--- src/rtl/fetch_pkg.sv ---
// rtl/fetch_pkg.sv - shared types, opcode constants and decode helpers for the fetch stage
//
// Purpose: opcode map, FSM state encoding, scoreboard entry type and the
//          register-usage decode functions used by fetch_stage and
//          hazard_scoreboard.
// Ports:   none (package).

package fetch_pkg;

  localparam int DEF_AW         = 8;
  localparam int DEF_IW         = 16;
  localparam int DEF_HAZ_DEPTH  = 3;
  localparam int DEF_BR_BUBBLES = 2;

  localparam logic [2:0] OP_R  = 3'b000;
  localparam logic [2:0] OP_I1 = 3'b001;
  localparam logic [2:0] OP_I2 = 3'b010;
  localparam logic [2:0] OP_BR = 3'b100;

  typedef logic [15:0] inst_t;

  localparam inst_t NOP_INST = 16'h0000;

  typedef enum logic {
    RUN     = 1'b0,
    BR_WAIT = 1'b1
  } state_t;

  typedef struct packed {
    logic       valid;
    logic [2:0] dest;
  } sb_entry_t;

  function automatic logic [2:0] op_of(input inst_t inst);
    return inst[15:13];
  endfunction

  function automatic logic is_branch(input inst_t inst);
    return (inst[15:13] == OP_BR);
  endfunction

  // NOP shares opcode 000 with R-type, so it has to be excluded explicitly.
  function automatic logic is_writer(input inst_t inst);
    logic w;
    w = 1'b0;
    if (inst != NOP_INST) begin
      case (inst[15:13])
        OP_R, OP_I1, OP_I2: w = 1'b1;
        default:            w = 1'b0;
      endcase
    end
    return w;
  endfunction

  function automatic logic [2:0] dest_of(input inst_t inst);
    logic [2:0] d;
    if (inst[15:13] == OP_R) d = inst[8:6];
    else                     d = inst[2:0];
    return d;
  endfunction

  // True when any source register of inst equals reg_idx.
  function automatic logic src_match(input inst_t inst, input logic [2:0] reg_idx);
    logic m;
    m = 1'b0;
    if (inst != NOP_INST) begin
      case (inst[15:13])
        OP_R:         m = (inst[2:0] == reg_idx) || (inst[5:3] == reg_idx);
        OP_I1, OP_I2: m = (inst[5:3] == reg_idx);
        default:      m = 1'b0;
      endcase
    end
    return m;
  endfunction

endpackage

--- src/rtl/fetch_stage_if.sv ---
// rtl/fetch_stage_if.sv - instruction memory, decode and branch-resolution signals of the fetch stage
//
// Purpose: bundles every non-clock/reset signal of fetch_stage.
// Ports:   master = fetch stage side (drives imem_addr and IF/ID outputs),
//          slave  = environment side (memory, decode, execute).
//          imem_addr/imem_inst : combinational instruction memory read
//          id_stall            : decode back-pressure
//          br_taken/br_target  : branch resolution from execute
//          id_inst/id_pc/id_valid/haz_bubble : IF/ID register

interface fetch_stage_if #(
  parameter int AW = 8,
  parameter int IW = 16
);
  logic [AW-1:0] imem_addr;
  logic [IW-1:0] imem_inst;
  logic          id_stall;
  logic          br_taken;
  logic [AW-1:0] br_target;
  logic [IW-1:0] id_inst;
  logic [AW-1:0] id_pc;
  logic          id_valid;
  logic          haz_bubble;

  modport master (
    output imem_addr,
    input  imem_inst,
    input  id_stall,
    input  br_taken,
    input  br_target,
    output id_inst,
    output id_pc,
    output id_valid,
    output haz_bubble
  );

  modport slave (
    input  imem_addr,
    output imem_inst,
    output id_stall,
    output br_taken,
    output br_target,
    input  id_inst,
    input  id_pc,
    input  id_valid,
    input  haz_bubble
  );
endinterface

--- src/rtl/hazard_scoreboard.sv ---
// rtl/hazard_scoreboard.sv - shift register of in-flight destinations with RAW compare
//
// Purpose: remembers the destination register of the last DEPTH issued
//          instructions and flags a RAW hazard for a candidate instruction.
// Ports:   clk, rst_n  : clock, asynchronous active-low reset
//          shift_en    : advance the history by one slot
//          new_entry   : {valid, dest} of the instruction issued this cycle
//          cand_inst   : instruction being considered for issue
//          hazard      : candidate reads a register still in flight

module hazard_scoreboard
  import fetch_pkg::*;
#(
  parameter int DEPTH = DEF_HAZ_DEPTH
) (
  input  logic      clk,
  input  logic      rst_n,
  input  logic      shift_en,
  input  sb_entry_t new_entry,
  input  inst_t     cand_inst,
  output logic      hazard
);

  sb_entry_t sb [DEPTH];

  always_ff @(posedge clk or negedge rst_n) begin
    if (!rst_n) begin
      for (int i = 0; i < DEPTH; i++) sb[i] <= '0;
    end else if (shift_en) begin
      sb[0] <= new_entry;
      for (int i = 1; i < DEPTH; i++) sb[i] <= sb[i-1];
    end
  end

  always_comb begin
    hazard = 1'b0;
    for (int i = 0; i < DEPTH; i++) begin
      if (sb[i].valid && src_match(cand_inst, sb[i].dest)) hazard = 1'b1;
    end
  end

endmodule

--- src/rtl/fetch_stage.sv ---
// rtl/fetch_stage.sv - instruction fetch stage with run-time RAW and branch bubble insertion
//
// Purpose: owns the PC, fetches from combinational instruction memory and
//          fills the IF/ID register, inserting NOP bubbles for RAW hazards
//          and for a fixed window after every branch.
// Ports:   clk   : rising-edge clock
//          rst_n : asynchronous active-low reset
//          bus   : fetch_stage_if master (imem, stall, branch, IF/ID outputs)

module fetch_stage
  import fetch_pkg::*;
#(
  parameter int AW         = DEF_AW,
  parameter int IW         = DEF_IW,
  parameter int HAZ_DEPTH  = DEF_HAZ_DEPTH,
  parameter int BR_BUBBLES = DEF_BR_BUBBLES
) (
  input  logic           clk,
  input  logic           rst_n,
  fetch_stage_if.master  bus
);

  localparam int CW = $clog2(BR_BUBBLES + 1);

  state_t          state, state_nxt;
  logic [AW-1:0]   pc, pc_nxt;
  logic [CW-1:0]   br_cnt, br_cnt_nxt;
  logic            advance;
  logic            raw_hazard;
  logic            issue;
  logic            raw_bubble;
  sb_entry_t       sb_new;

  assign advance       = !bus.id_stall;
  assign bus.imem_addr = pc;

  // The scoreboard shifts on every non-stalled cycle, bubbles included, so a
  // writer ages out after exactly HAZ_DEPTH cycles whatever fills the pipe.
  hazard_scoreboard #(
    .DEPTH (HAZ_DEPTH)
  ) u_scoreboard (
    .clk       (clk),
    .rst_n     (rst_n),
    .shift_en  (advance),
    .new_entry (sb_new),
    .cand_inst (bus.imem_inst),
    .hazard    (raw_hazard)
  );

  always_ff @(posedge clk or negedge rst_n) begin
    if (!rst_n) state <= RUN;
    else        state <= state_nxt;
  end

  always_comb begin
    state_nxt = state;
    if (advance) begin
      case (state)
        RUN:     if (!raw_hazard && is_branch(bus.imem_inst)) state_nxt = BR_WAIT;
        BR_WAIT: if (br_cnt == CW'(1)) state_nxt = RUN;
        default: state_nxt = RUN;
      endcase
    end
  end

  always_comb begin
    issue      = 1'b0;
    raw_bubble = 1'b0;
    pc_nxt     = pc;
    br_cnt_nxt = br_cnt;
    sb_new     = '0;
    if (advance) begin
      case (state)
        RUN: begin
          if (raw_hazard) begin
            raw_bubble = 1'b1;
          end else begin
            issue        = 1'b1;
            pc_nxt       = pc + AW'(1);
            sb_new.valid = is_writer(bus.imem_inst);
            sb_new.dest  = dest_of(bus.imem_inst);
            if (is_branch(bus.imem_inst)) br_cnt_nxt = CW'(BR_BUBBLES);
          end
        end
        BR_WAIT: begin
          // pc already points at branch+1; a taken branch redirects it but the
          // bubble window still runs to completion.
          br_cnt_nxt = br_cnt - CW'(1);
          if (bus.br_taken) pc_nxt = bus.br_target;
        end
        default: ;
      endcase
    end
  end

  always_ff @(posedge clk or negedge rst_n) begin
    if (!rst_n) begin
      pc             <= '0;
      br_cnt         <= '0;
      bus.id_inst    <= '0;
      bus.id_pc      <= '0;
      bus.id_valid   <= 1'b0;
      bus.haz_bubble <= 1'b0;
    end else if (advance) begin
      pc     <= pc_nxt;
      br_cnt <= br_cnt_nxt;
      if (issue) begin
        bus.id_inst    <= bus.imem_inst;
        bus.id_pc      <= pc;
        bus.id_valid   <= 1'b1;
        bus.haz_bubble <= 1'b0;
      end else begin
        bus.id_inst    <= IW'(NOP_INST);
        bus.id_valid   <= 1'b0;
        bus.haz_bubble <= raw_bubble;
      end
    end
  end

  // Execute may only resolve a branch while its bubble window is open.
  br_in_run_a: assert property (@(posedge clk) disable iff (!rst_n)
    !(state == RUN && bus.br_taken && !bus.id_stall));

endmodule

--- src/flat_wrapper.sv ---
// flat-port wrapper written by rule: the top's interface ports become plain ports
module fetch_stage_flat import fetch_pkg::*;
#(
  parameter int AW         = DEF_AW,
  parameter int IW         = DEF_IW,
  parameter int HAZ_DEPTH  = DEF_HAZ_DEPTH,
  parameter int BR_BUBBLES = DEF_BR_BUBBLES
)
  (clk, rst_n, bus_imem_addr, bus_imem_inst, bus_id_stall, bus_br_taken, bus_br_target, bus_id_inst, bus_id_pc, bus_id_valid, bus_haz_bubble);
  fetch_stage_if #(.AW(AW), .IW(IW)) bus_i ();
  input  logic clk;
  input  logic rst_n;
  output wire logic [$bits(bus_i.imem_addr)-1:0] bus_imem_addr;
  input wire logic [$bits(bus_i.imem_inst)-1:0] bus_imem_inst;
  input wire logic [$bits(bus_i.id_stall)-1:0] bus_id_stall;
  input wire logic [$bits(bus_i.br_taken)-1:0] bus_br_taken;
  input wire logic [$bits(bus_i.br_target)-1:0] bus_br_target;
  output wire logic [$bits(bus_i.id_inst)-1:0] bus_id_inst;
  output wire logic [$bits(bus_i.id_pc)-1:0] bus_id_pc;
  output wire logic [$bits(bus_i.id_valid)-1:0] bus_id_valid;
  output wire logic [$bits(bus_i.haz_bubble)-1:0] bus_haz_bubble;
  assign bus_imem_addr = bus_i.imem_addr;
  assign bus_i.imem_inst = bus_imem_inst;
  assign bus_i.id_stall = bus_id_stall;
  assign bus_i.br_taken = bus_br_taken;
  assign bus_i.br_target = bus_br_target;
  assign bus_id_inst = bus_i.id_inst;
  assign bus_id_pc = bus_i.id_pc;
  assign bus_id_valid = bus_i.id_valid;
  assign bus_haz_bubble = bus_i.haz_bubble;
  fetch_stage #(.AW(AW), .IW(IW), .HAZ_DEPTH(HAZ_DEPTH), .BR_BUBBLES(BR_BUBBLES)) u_core (.clk(clk), .rst_n(rst_n), .bus(bus_i));
endmodule
--- config.mk ---
export PLATFORM = asap7
export DESIGN_NAME = fetch_stage_flat
export DESIGN_NICKNAME = d
export VERILOG_FILES = /design/src/rtl/fetch_pkg.sv /design/src/rtl/fetch_stage_if.sv /design/src/rtl/hazard_scoreboard.sv /design/src/rtl/fetch_stage.sv /design/src/flat_wrapper.sv
export SDC_FILE = /design/constraint.sdc
export NUM_CORES = 1
export LEC_CHECK = 0
export BUFFER_PORTS_ARGS = -buffer_cell BUFx2_ASAP7_75t_R
export CAP_MARGIN = 15
export CORE_MARGIN = 1
export CORE_UTILIZATION = 55
export CORNER = BC
export DETAILED_ROUTE_END_ITERATION = 8
export HOLD_SLACK_MARGIN = 15.0
export PLACE_DENSITY = 0.88
export SYNTH_ARGS = -nofsm -noshare
export SYNTH_HDL_FRONTEND = slang
export SYNTH_HIERARCHICAL = 1
export SYNTH_MINIMUM_KEEP_SIZE = 0
export SYNTH_SLANG_ARGS = --single-unit
export TNS_END_PERCENT = 1
--- constraint.sdc ---
# times in ps, capacitances in fF
create_clock -name clk -period 319 [get_ports clk]
set_clock_uncertainty 20 [all_clocks]
set_input_delay 0 -clock clk [delete_from_list [all_inputs] [get_ports clk]]
set_output_delay 0 -clock clk [all_outputs]
set_load 1 [all_outputs]
== Word level (Yosys, flattened, before mapping) ==
Cells that the tools add are included.
Operators by class
  add/sub/neg operators: 2
  eq/ne operators: 13
  multiplexer cells: 31
  bitwise gates (word level): 2
  reductions and logical operators: 15
Operator list (number)
  $eq 3x3->1: 6
  $mux 1: 17
  $mux 16: 1
  $mux 8: 2
  $pmux 8 s2: 1
  $reduce_bool 16->1: 1
  $add 8x1->8 const B: 1
  $mux 4: 2
  $pmux 1 s2: 4
  $reduce_and 3->1: 2
  $logic_and 1x1->1: 4
  $mux 2: 2
  $ne 2x2->1 const B: 2
  $pmux 2 s2: 1
  $eq 3x1->1 const B: 1
  $eq 3x2->1 const B: 1
  $eq 3x3->1 const B: 1
  $logic_not 3->1: 1
  $logic_or 1x1->1: 3
  $mux 3: 1
  $reduce_or 3->1: 1
  $eq 2x1->1 const B: 1
  $ne 2x1->1 const B: 1
  $not 1->1: 2
  other kinds (4): 4
Word-level totals
  bits in registers: 49

== Depth between registers and ports, before layout ==
Gate-level depths: netlist (run 1).
  word-level depth: 12
  depth in mapped cells: 10
  depth with buffers taken out: 9

== Cells and area by module ==
Netlist (run 1), hierarchy kept.
Modules (own cells, without submodules)
  fetch_stage: times used 1, cells an instance 195, area an instance 27.556 sq um
  hazard_scoreboard: times used 1, cells an instance 82, area an instance 12.058 sq um

== Worst setup path before layout (run 1) ==
OpenSTA, ideal clock, no wires.
  path type: register to register
  from: reg u_core/u_scoreboard/sb[9] in the netlist's numbering
  to: reg, netlist name u_core/bus.id_pc[1]
  arrival: 233.0 ps
  data required time: 284.3 ps
  setup slack: 51.4 ps
  stages on the path, launching flop included: 11
  buffers on the path: 2
  cell sequence: DFFASRHQNx1 XNOR2x2 OR4x1 AOI21x1 OA31x2 INVx1 AND3x1 BUFx3 BUFx2 NAND2x1 OA21x2
Between the ends
  cells in the longest elaborated chain, start to end: 12
  elaborated cells on any way between the ends: 13
RTL lines
  from (decl): RTL line hazard_scoreboard.sv:24  | sb_entry_t sb [DEPTH];
  $eq 3x3->1, on equally long branches: RTL line fetch_pkg.sv:68, fetch_pkg.sv:69
  $logic_or 1x1->1: RTL line fetch_pkg.sv:68  | OP_R: m = (inst[2:0] == reg_idx) || (inst[5:3] == reg_idx);
  $pmux 1 s2 (*): RTL line fetch_pkg.sv:67  | case (inst[15:13])
  $mux 1 (*): RTL line fetch_pkg.sv:66  | if (inst != NOP_INST) begin
  $logic_and 1x1->1 (*): RTL line hazard_scoreboard.sv:38  | if (sb[i].valid && src_match(cand_inst, sb[i].dest)) hazard = 1'b1;
  $mux 1 (*) (3 in series): RTL line hazard_scoreboard.sv:38
  via u_core.raw_hazard: RTL line fetch_stage.sv:29  | logic raw_hazard;
  $mux 1 (*): RTL line fetch_stage.sv:75  | if (raw_hazard) begin
  $mux 1 (*): RTL line fetch_stage.sv:73  | case (state)
  $mux 1 (*): RTL line fetch_stage.sv:72  | if (advance) begin
  $reduce_and 2->1 (no line) (*)
Mark *: on every way through the listed nets, which the timed path passes. The rest lies on a longest branch.
A chain may end at the register's enable or synchronous reset.

== Worst setup path in the final report (run 1) ==
  from: reg u_core/u_scoreboard/sb[4] in the netlist's numbering
  to: reg u_core.pc[2] (netlist: u_core/bus.imem_addr[2])
Between the ends
  cells in the longest elaborated chain, start to end: 9
  elaborated cells on any way between the ends: 10
RTL lines
  $eq 3x3->1, on equally long branches: RTL line fetch_pkg.sv:68, fetch_pkg.sv:69
  $logic_or 1x1->1: RTL line fetch_pkg.sv:68
  $pmux 1 s2 (*): RTL line fetch_pkg.sv:67
  $mux 1 (*): RTL line fetch_pkg.sv:66
  $logic_and 1x1->1 (*): RTL line hazard_scoreboard.sv:38
  $mux 1 (*) (2 in series): RTL line hazard_scoreboard.sv:38
  via u_core.raw_hazard: RTL line fetch_stage.sv:29
  $ne 2x2->1 (no line) (*)
  $reduce_and 3->1 (no line) (*)
  to (signal assigned): RTL line fetch_stage.sv:105  | pc <= pc_nxt;
  to (decl): RTL line fetch_stage.sv:26  | logic [AW-1:0] pc, pc_nxt;
Marked as above.

==> reports/summary.txt, run 1 <==
Status -> finished, final reports clean
Detailed Route WL -> 1359 um
Placed cells -> 437
Die W -> 10.49 um
Cell taking the most area after synthesis -> DFFASRHQNx1
CTS tree -> done
Drt first pass iters -> 4
H-tree level count -> 2
GR Overflow Total -> 0
Post-CTS Setup Bufs -> 0
Min setup slack post-route -> 6.020 ps
Maximum clock rate -> 3195 MHz
Dominant register cell in the synthesized netlist -> DFFASRHQNx1
Largest net degree at the start of global routing -> 50
Synth top area cells -> DFFASRHQNx1 47%, XNOR2x2 7.3%, AO22x1 6.0%
Dpl cell area -> 47.21 um2
# diodes -> 0
Critical-path maximum fanout -> 9
Hold WC Path Type -> primary input to async pin
Pwr/cell area -> 16760 mW/mm2
Iter 0 DRT Violations -> 128
Syn Inst Count -> 277
Startpoint types -> register
Final hold violations -> 0
Setup WS pre-CTS -> 41.55 ps
Share of the synthesized area in the top cell type -> 0.4689
Hold_ws -> 16.38 ps
Latest clock arrival within the worst-skew pair -> 43 ps
Core area -> 70.51 um2
IO Port Bufs -> 61
First-pass GRT wire length -> 1682 um
Final Util -> 0.8288
Ports -> 62
Routability congestion estimate -> 0.5419
Max-Slew Margin vs Limit -> 0.5074
Max-Cap Viols -> 0
Worst-path clk slew -> 38 ps
WL per Instance -> 2.315 um
Post-DR vias/cell -> 7.026
Worst slew pin tran -> 157.6 ps
Final ANT Viol Nets -> 0
Yosys warns -> 34
VDD IR-drop max -> 5.412 mV
DR WL M4 -> 195 um
Mapped Area -> 39.61 um2
Synth Register Bits -> 49
Die ar. -> 110.0 um2
Crit path kind -> register to register
Final setup viols -> 0
CTS sink cnt -> 49
DRC -> 0
Final worst path period share -> 0.9811
Synth-to-Final Area Change -> 47.52%
Register area share after synthesis -> 0.4689
Final slew viol count -> 0
Die height -> 10.49 um
Vias in the first global route -> 3379
Post-synthesis area per instance -> 0.1430 um2
Crit path arrival time -> 324 ps
Gr usage total -> 0.1192
Top post-synthesis cells by count -> 53 x INVx1, 49 x DFFASRHQNx1, 20 x NAND2x1
TritonCTS Buffers -> 5
Max clock buf depth -> 2
Worst EP required -> 330 ps
Final instance area -> 58.44 um2
Root Driver -> BUFx2
Count of cell types in the netlist -> 30
Final setup TNS -> 0 ps
Fin crit period -> 313.0 ps
Asr flop ratio synth -> 1.000
M3 WL -> 713 um
FP Rows -> 31
DP HPWL -> 565.4 um
Post-route non-filler standard cell count -> 587
Vias -> 4124
Top-count cell post-synth -> INVx1
Critical Path Sink Type -> register
RSZ-0062 raised after global routing -> false
M2 Wirelength -> 324 um
Overall Power -> 0.9795 mW
P_leak -> 28.11 nW
Final Net Count -> 552
Ratio of cells with drive above 1 in the final layout -> 0.5143
Initial Util -> 0.5618
worst paths after layout:
| path | start | end | slack, ps | cells after the start |
|---|---|---|---|---|
| worst max-delay path | u_core/u_scoreboard/sb[4] | u_core/bus.imem_addr[2] | 6 | 11 |
| worst min-delay path | rst_n | u_core/bus.id_inst[6] | 16 | 6 |
| worst max register to register | u_core/u_scoreboard/sb[4] | u_core/bus.imem_addr[2] | 6 | 11 |
| worst min register to register | u_core/br_cnt[0] | u_core/br_cnt[0] | 22 | 1 |
| max in group asynchronous | rst_n | u_core/u_scoreboard/sb[7] | 225 | 6 |
| min in group clk | bus_imem_inst[3] | u_core/bus.id_inst[3] | 17 | 7 |
power by group:
group / internal (mW) / leakage [nW] / total [mW] / switching [mW]
clock network: 0.0600 / 0.680 / 0.141 / 0.0813
logic: 0.260 / 21.8 / 0.474 / 0.213
registers: 0.296 / 5.62 / 0.364 / 0.0681
total: 0.617 / 28.1 / 0.979 / 0.363
cell type report:
class	count	area, um2
clock inverter	1	0.1021
fill	196	12.07
sequential	49	18.57
inverter	54	2.377
clock buffer	7	0.7727
tap	62	1.808
timing repair buffer	207	15.15
multi-input combinational	158	17.51
tie	49	2.143
routing by layer:
metal,vias to the layer above,part of all wire,GRT usage
M7,-,0.0037,0
M2,2071,0.24,0.2472
M3,555,0.52,0.2669
M4,124,0.14,0.01910
M1,1368,-,-
M5,4,0.087,0.04474
M6,2,0,0
registers in the layout, summed over array words and instances, names as in the netlist:
register / flops
u_core/state: 1
u_core/bus.haz_bubble: 1
u_core/bus.imem_addr: 8
u_core/bus.id_valid: 1
u_core/u_scoreboard/sb: 12
u_core/bus.id_pc: 8
u_core/br_cnt: 2
u_core/bus.id_inst: 16
layout by cell type, fill, tap and decap left out:
master and count:
BUFx2 208, INVx1 53, DFFASRHQNx1 49, TIEHIx1 49
NAND2x1 20, OA21x2 19, AO22x1 18, XNOR2x2 18
AO21x1 16, OR4x1 16, AND3x1 7, AND2x2 6
AOI21x1 6, NOR2x1 5, OR3x1 4, OA211x2 4
BUFx3 4, AOI22x1 3, OR3x2 2, OR5x1 2
OR2x2 2, AO32x1 2, OAI21x1 2, INVx5 1
BUFx8 1, BUFx12 1, INVx2 1, NOR3x1 1
AND4x2 1, OR4x2 1, AOI221x1 1, AND5x1 1
OA31x2 1
worst max-delay path: stages, from the launching register on:
cell and delay, ps:
DFFASRHQNx1 60, XNOR2x2 32, OR4x1 28, AOI21x1 11, OA31x2 26, INVx1 10, NAND2x1 15, AO21x1 38
AO22x1 22, BUFx2 13, AO21x1 11, BUFx2 13
cells by family (layout without fill, tap and decap cells):
kind of cell    count (synthesis)  after routing  synth area share
buf+inv                        68            269           0.08686
xor+xnor                       18             18           0.07287
simple gates                   68             68            0.1623
compound gates                 72             72            0.2068
flops                          49             49            0.4689
other cells                     2             49          0.002208
repair_timing:
action                    4_1_cts  5_1_grt
gates resized for setup         0        0
hold buffers                  101       41
hold endpoints to repair       90       26
(Power assumes the default switching activity.)
==> run 2, diff against run 1 <==
Settings changed: CELL_PAD_IN_SITES_DETAIL_PLACEMENT set to 1, CELL_PAD_IN_SITES_GLOBAL_PLACEMENT set to 1, CORE_UTILIZATION 55 to 44.
==> run 2 against run 1 <==
The flow now finishes with violations (negative setup slack); first-iteration DRC count is 27% lower; combinational power is 1% higher; sequential cell count stayed put; via count shrank 1.6%; die area increased by 20%; wire length rose by 14%; sequential power about the same; setup slack lost 10 ps; total power down 1.3%; largest cell class unchanged.
==> reports/summary.txt, run 2 (same netlist as run 1, synthesis figures left out) <==
Status -> finished, violations left
Failing checks -> negative setup slack
Final instance area -> 58.57 um2
Logic pwr share -> 0.497
Critical-path maximum fanout -> 9
Sw frac -> 0.3813
Crit path arrival time -> 334 ps
DRC -> 0
Routability congestion estimate -> 0.5840
Max reg flops -> 16
Internal -> 0.5983 mW
Synth-to-Final Area Change -> 47.85%
P_leak -> 28.00 nW
Worst EP required -> 330 ps
Worst-path clk slew -> 33 ps
Overall Power -> 0.9671 mW
Die height -> 11.49 um
Fin crit period -> 323.1 ps
Sequential Power Share -> 0.378
Ports -> 62
Min setup slack post-route -> -4.067 ps
R2R depth -> 11
Final ANT Viol Nets -> 0
Final setup viols -> 1
Root Driver -> BUFx2
WL per Instance -> 2.595 um
Max-Slew Margin vs Limit -> 0.4015
Die W -> 11.49 um
Drt first pass iters -> 4
Critical Path Sink Type -> register
H-tree level count -> 2
Commonest non-fill, non-tap cell in the layout -> BUFx2
Final slew viol count -> 0
Hold WC Path Type -> primary input to async pin
Dpl cell area -> 47.39 um2
Worst slew pin tran -> 191.5 ps
Commonest cells after routing, fill and taps aside -> 211 x BUFx2, 53 x INVx1, 49 x DFFASRHQNx1, 49 x TIEHIx1, 20 x NAND2x1
Clock power share -> 0.125
Final Net Count -> 554
Maximum clock rate -> 3095 MHz
Core area -> 86.75 um2
Latest clock arrival within the worst-skew pair -> 43 ps
Placed cells -> 443
Max clock buf depth -> 2
Largest net degree at the start of global routing -> 50
CTS tree -> done
Worst Path Buf+Inv -> 3
Detailed Route WL -> 1544 um
FP Rows -> 34
Die ar. -> 132.0 um2
Final hold violations -> 0
CP max stage cell -> DFFASRHQNx1
TritonCTS Buffers -> 5
Post-route non-filler standard cell count -> 595
Initial Util -> 0.4566
VDD IR-drop max -> 4.315 mV
Crit path kind -> register to register
Critical Path Max Stage Delay -> 61 ps
Most flops, register -> u_core/bus.id_inst
Pwr/cell area -> 16510 mW/mm2
Cell Chain, Critical Path -> XNOR2x2, OR4x1, AOI21x1, OA31x2, INVx1, NAND2x1, AO21x1, AO22x1, BUFx2, AO21x1, BUFx2
Final worst path period share -> 1.013
Iter 0 DRT Violations -> 94
DP HPWL -> 634.6 um
IO Port Bufs -> 61
First-pass GRT wire length -> 1932 um
Crit path depth -> 11
Startpoint types -> register
Switching Power -> 0.3688 mW
CTS sink cnt -> 49
# diodes -> 0
Max-Cap Viols -> 0
Vias in the first global route -> 3576
Cell family with most CP delay -> compound AO/OA/AOI/OAI gates
GR Overflow Total -> 0
Post-DR vias/cell -> 6.824
Gr usage total -> 0.1159
Top Registers -> u_core/bus.id_inst (16), u_core/u_scoreboard/sb (12)
Vias -> 4060
Ratio of cells with drive above 1 in the final layout -> 0.5161
==> run 2: timing repair <==
action | 4_1_cts | 5_1_grt
hold buffers | 103 | 41
setup buffers | 0 | 0
resized for setup | 0 | 0
hold endpoints to repair | 90 | 26
==> run 2: final timing paths <==
path	startpoint	end	slack, ps
worst max-delay path	u_core/u_scoreboard/sb[9]	u_core/bus.imem_addr[2]	-4
worst min-delay path	rst_n	u_core/bus.imem_addr[4]	9
worst max register to register	u_core/u_scoreboard/sb[9]	u_core/bus.imem_addr[2]	-4
worst min register to register	u_core/br_cnt[0]	u_core/br_cnt[0]	22
max in group asynchronous	rst_n	u_core/bus.imem_addr[5]	215
min in group clk	bus_imem_inst[3]	u_core/bus.id_inst[3]	17
==> run 2: worst register-to-register path: stages (launching register included) <==
cell	delay [ps]
DFFASRHQNx1	61
XNOR2x2	33
OR4x1	30
AOI21x1	11
OA31x2	26
INVx1	14
NAND2x1	16
AO21x1	40
AO22x1	25
BUFx2	14
AO21x1	11
BUFx2	13
==> run 2: area by class of cell <==
class | count | area, um2
clock buffers | 7 | 0.6124
clock inverters | 1 | 0.07290
fillers | 731 | 28.18
inverters | 54 | 2.377
multi-input cells | 158 | 17.51
flip-flops and latches | 49 | 18.57
well taps | 68 | 1.983
tie cells | 49 | 2.143
repair buffers | 209 | 15.29
==> run 2: power by group through the flow <==
| stage | Combinational [mW] | Sequential (mW) | Clock, mW |
|---|---|---|---|
| 3_3_place_gp | 0.352 | 0.362 | 0 |
| 6_report | 0.481 | 0.366 | 0.120 |
| 2_1_floorplan | 0.265 | 0.352 | 0 |
| 4_1_cts | 0.437 | 0.357 | 0.117 |
| 5_1_grt | 0.495 | 0.368 | 0.124 |
| 3_5_place_dp | 0.357 | 0.364 | 0 |
==> run 2: metal layers <==
| metal | part of all wire | vias up | wire (um) | global-route usage |
|---|---|---|---|---|
| M1 | - | 1372 | - | - |
| M2 | 0.30 | 2198 | 465 | 0.2407 |
| M3 | 0.53 | 409 | 812 | 0.2482 |
| M4 | 0.11 | 81 | 173 | 0.02916 |
| M5 | 0.060 | 0 | 92 | 0.04726 |
| M6 | 0 | 0 | 0 | 0 |
| M7 | 0 | - | 0 | 0 |
==> run 2: metrics by stage <==
stage | setup WS [ps] | hold slack [ps] | setup TNS, ps | utilization
6_report | -4.067 | 8.970 | -4.067 | 0.6751
5_1_grt | -5.248 | 10.16 | -5.248 | 0.6751
4_1_cts | 15.40 | -15.34 | 0 | 0.6407
3_5_place_dp | 37.70 | -3.648 | 0 | 0.5462
3_3_place_gp | 42.16 | -3.701 | 0 | 0.5462
2_1_floorplan | 51.36 | -36.90 | 0 | -
==> run 3, diff against run 2 <==
Settings changed: CTS_CLUSTER_DIAMETER set to 15, PLACE_DENSITY 0.88 to 0.89.
==> run 3 against run 2 <==
The run now ends clean; critical path type unchanged; wire length fell by 3.2%; clock power about the same; register-to-register slack improved by 18 ps; sequential power hardly changed.
==> reports/summary.txt, run 3 (same netlist as run 1, synthesis figures left out) <==
Drt first pass iters -> 4
Initial Util -> 0.4566
DP HPWL -> 658.8 um
Max-Slew Margin vs Limit -> 0.4770
# diodes -> 0
Commonest non-fill, non-tap cell in the layout -> BUFx2
Worst-path clk slew -> 39 ps
Ports -> 62
Setup WS pre-CTS -> 39.88 ps
Final slew viol count -> 0
Die W -> 11.49 um
CP dominant cell by count -> BUFx2
Startpoint types -> register
DRC -> 0
Worst Path Buf+Inv -> 3
Crit path arrival time -> 317 ps
Placed cells -> 443
Critical-path maximum fanout -> 9
CP max stage cell -> DFFASRHQNx1
TritonCTS Buffers -> 5
Core area -> 86.75 um2
Critical Path Sink Type -> register
WL per Instance -> 2.519 um
Overall Power -> 0.9630 mW
CTS tree -> done
Synth-to-Final Area Change -> 47.52%
Final setup TNS -> 0 ps
Post-DR vias/cell -> 6.752
Top Registers -> u_core/bus.id_inst (16), u_core/u_scoreboard/sb (12)
VDD IR-drop max -> 4.390 mV
Hold_ws -> 15.06 ps
Status -> finished, final reports clean
Cell family with most CP delay -> compound AO/OA/AOI/OAI gates
Ratio of cells with drive above 1 in the final layout -> 0.5162
Min setup slack post-route -> 13.65 ps
Routability congestion estimate -> 0.5577
Vias in the first global route -> 3584
Final ANT Viol Nets -> 0
Cell Chain, Critical Path -> XNOR2x2, OR4x1, AOI21x1, OA31x2, INVx1, NAND2x1, AO21x2, AO22x1, BUFx2, AO21x1, BUFx2
Crit path kind -> register to register
P_leak -> 27.94 nW
CTS sink cnt -> 49
Max clock buf depth -> 2
Final worst path period share -> 0.9572
First-pass GRT wire length -> 1924 um
Maximum clock rate -> 3275 MHz
Largest net degree at the start of global routing -> 50
Commonest cells after routing, fill and taps aside -> 209 x BUFx2, 53 x INVx1, 49 x DFFASRHQNx1, 49 x TIEHIx1, 20 x NAND2x1
Max reg flops -> 16
Hold WC Path Type -> primary input to register
Critical Path Max Stage Delay -> 58 ps
H-tree level count -> 2
Worst EP required -> 330 ps
RSZ-0062 raised after global routing -> false
IO Port Bufs -> 61
Final instance area -> 58.44 um2
Final setup viols -> 0
Final hold violations -> 0
Detailed Route WL -> 1494 um
FP Rows -> 34
Post-CTS Setup Bufs -> 0
Max-Cap Viols -> 0
Die height -> 11.49 um
Die ar. -> 132.0 um2
Pwr/cell area -> 16480 mW/mm2
Latest clock arrival within the worst-skew pair -> 45 ps
Final Util -> 0.6736
Worst slew pin tran -> 167.4 ps
Most flops, register -> u_core/bus.id_inst
Gr usage total -> 0.1153
Dpl cell area -> 47.39 um2
Vias -> 4004
Root Driver -> BUFx2
Fin crit period -> 305.4 ps
GR Overflow Total -> 0
Iter 0 DRT Violations -> 115
Post-route non-filler standard cell count -> 593
Final Net Count -> 552
==> run 3: cell types whose count changed in the layout (fill, tap and decap cells not counted) <==
cell    previous run  this run
AO21x1            16        15
BUFx2            211       209
AO21x2             0         1
==> run 3: power by group <==
group          internal, mW  switching (mW)  leakage [nW]
clock network        0.0415          0.0811         0.462
registers             0.296          0.0702          5.62
logic                 0.260           0.214          21.9
total                 0.598           0.365          27.9
==> run 3: layer usage <==
metal  routed length, um  share of wire  vias to the layer above  global-route usage
M7                     0              0                        -                   0
M5                   112          0.075                        0             0.04571
M3                   776           0.52                      368              0.2532
M1                     -              -                     1368                   -
M2                   453           0.30                     2172              0.2433
M6                     0              0                        0                   0
M4                   153           0.10                       96             0.01773
==> run 3: final cells by class <==
| type | instances | area, um2 |
|---|---|---|
| tie | 49 | 2.143 |
| clock buffer | 7 | 0.6124 |
| tap | 68 | 1.983 |
| sequential | 49 | 18.57 |
| timing repair buffer | 207 | 15.15 |
| clock inverter | 1 | 0.07290 |
| inverter | 54 | 2.377 |
| multi-input combinational | 158 | 17.53 |
| fill | 738 | 28.31 |
==> run 3: final timing paths <==
check | start | end | slack [ps] | depth (start not counted)
min in group asynchronous | rst_n | u_core/bus.id_pc[0] | 16 | 6
worst max-delay path | u_core/u_scoreboard/sb[2] | u_core/bus.imem_addr[2] | 14 | 11
worst min-delay path | bus_imem_inst[4] | u_core/bus.id_inst[4] | 15 | 7
worst min register to register | u_core/br_cnt[0] | u_core/br_cnt[0] | 22 | 1
worst max register to register | u_core/u_scoreboard/sb[2] | u_core/bus.imem_addr[2] | 14 | 11
max in group asynchronous | rst_n | u_core/bus.id_inst[13] | 223 | 6
==> run 3: repair_timing <==
item	4_1_cts	5_1_grt
setup endpoints to repair	0	1
hold endpoints to repair	82	24
resized for setup	0	1
hold buffers	103	39
==> run 3: worst min-delay path: stages <==
cell and delay (ps):
BUFx2 10, BUFx2 12, BUFx2 12, BUFx2 19
BUFx2 16, AO22x1 13, BUFx2 13
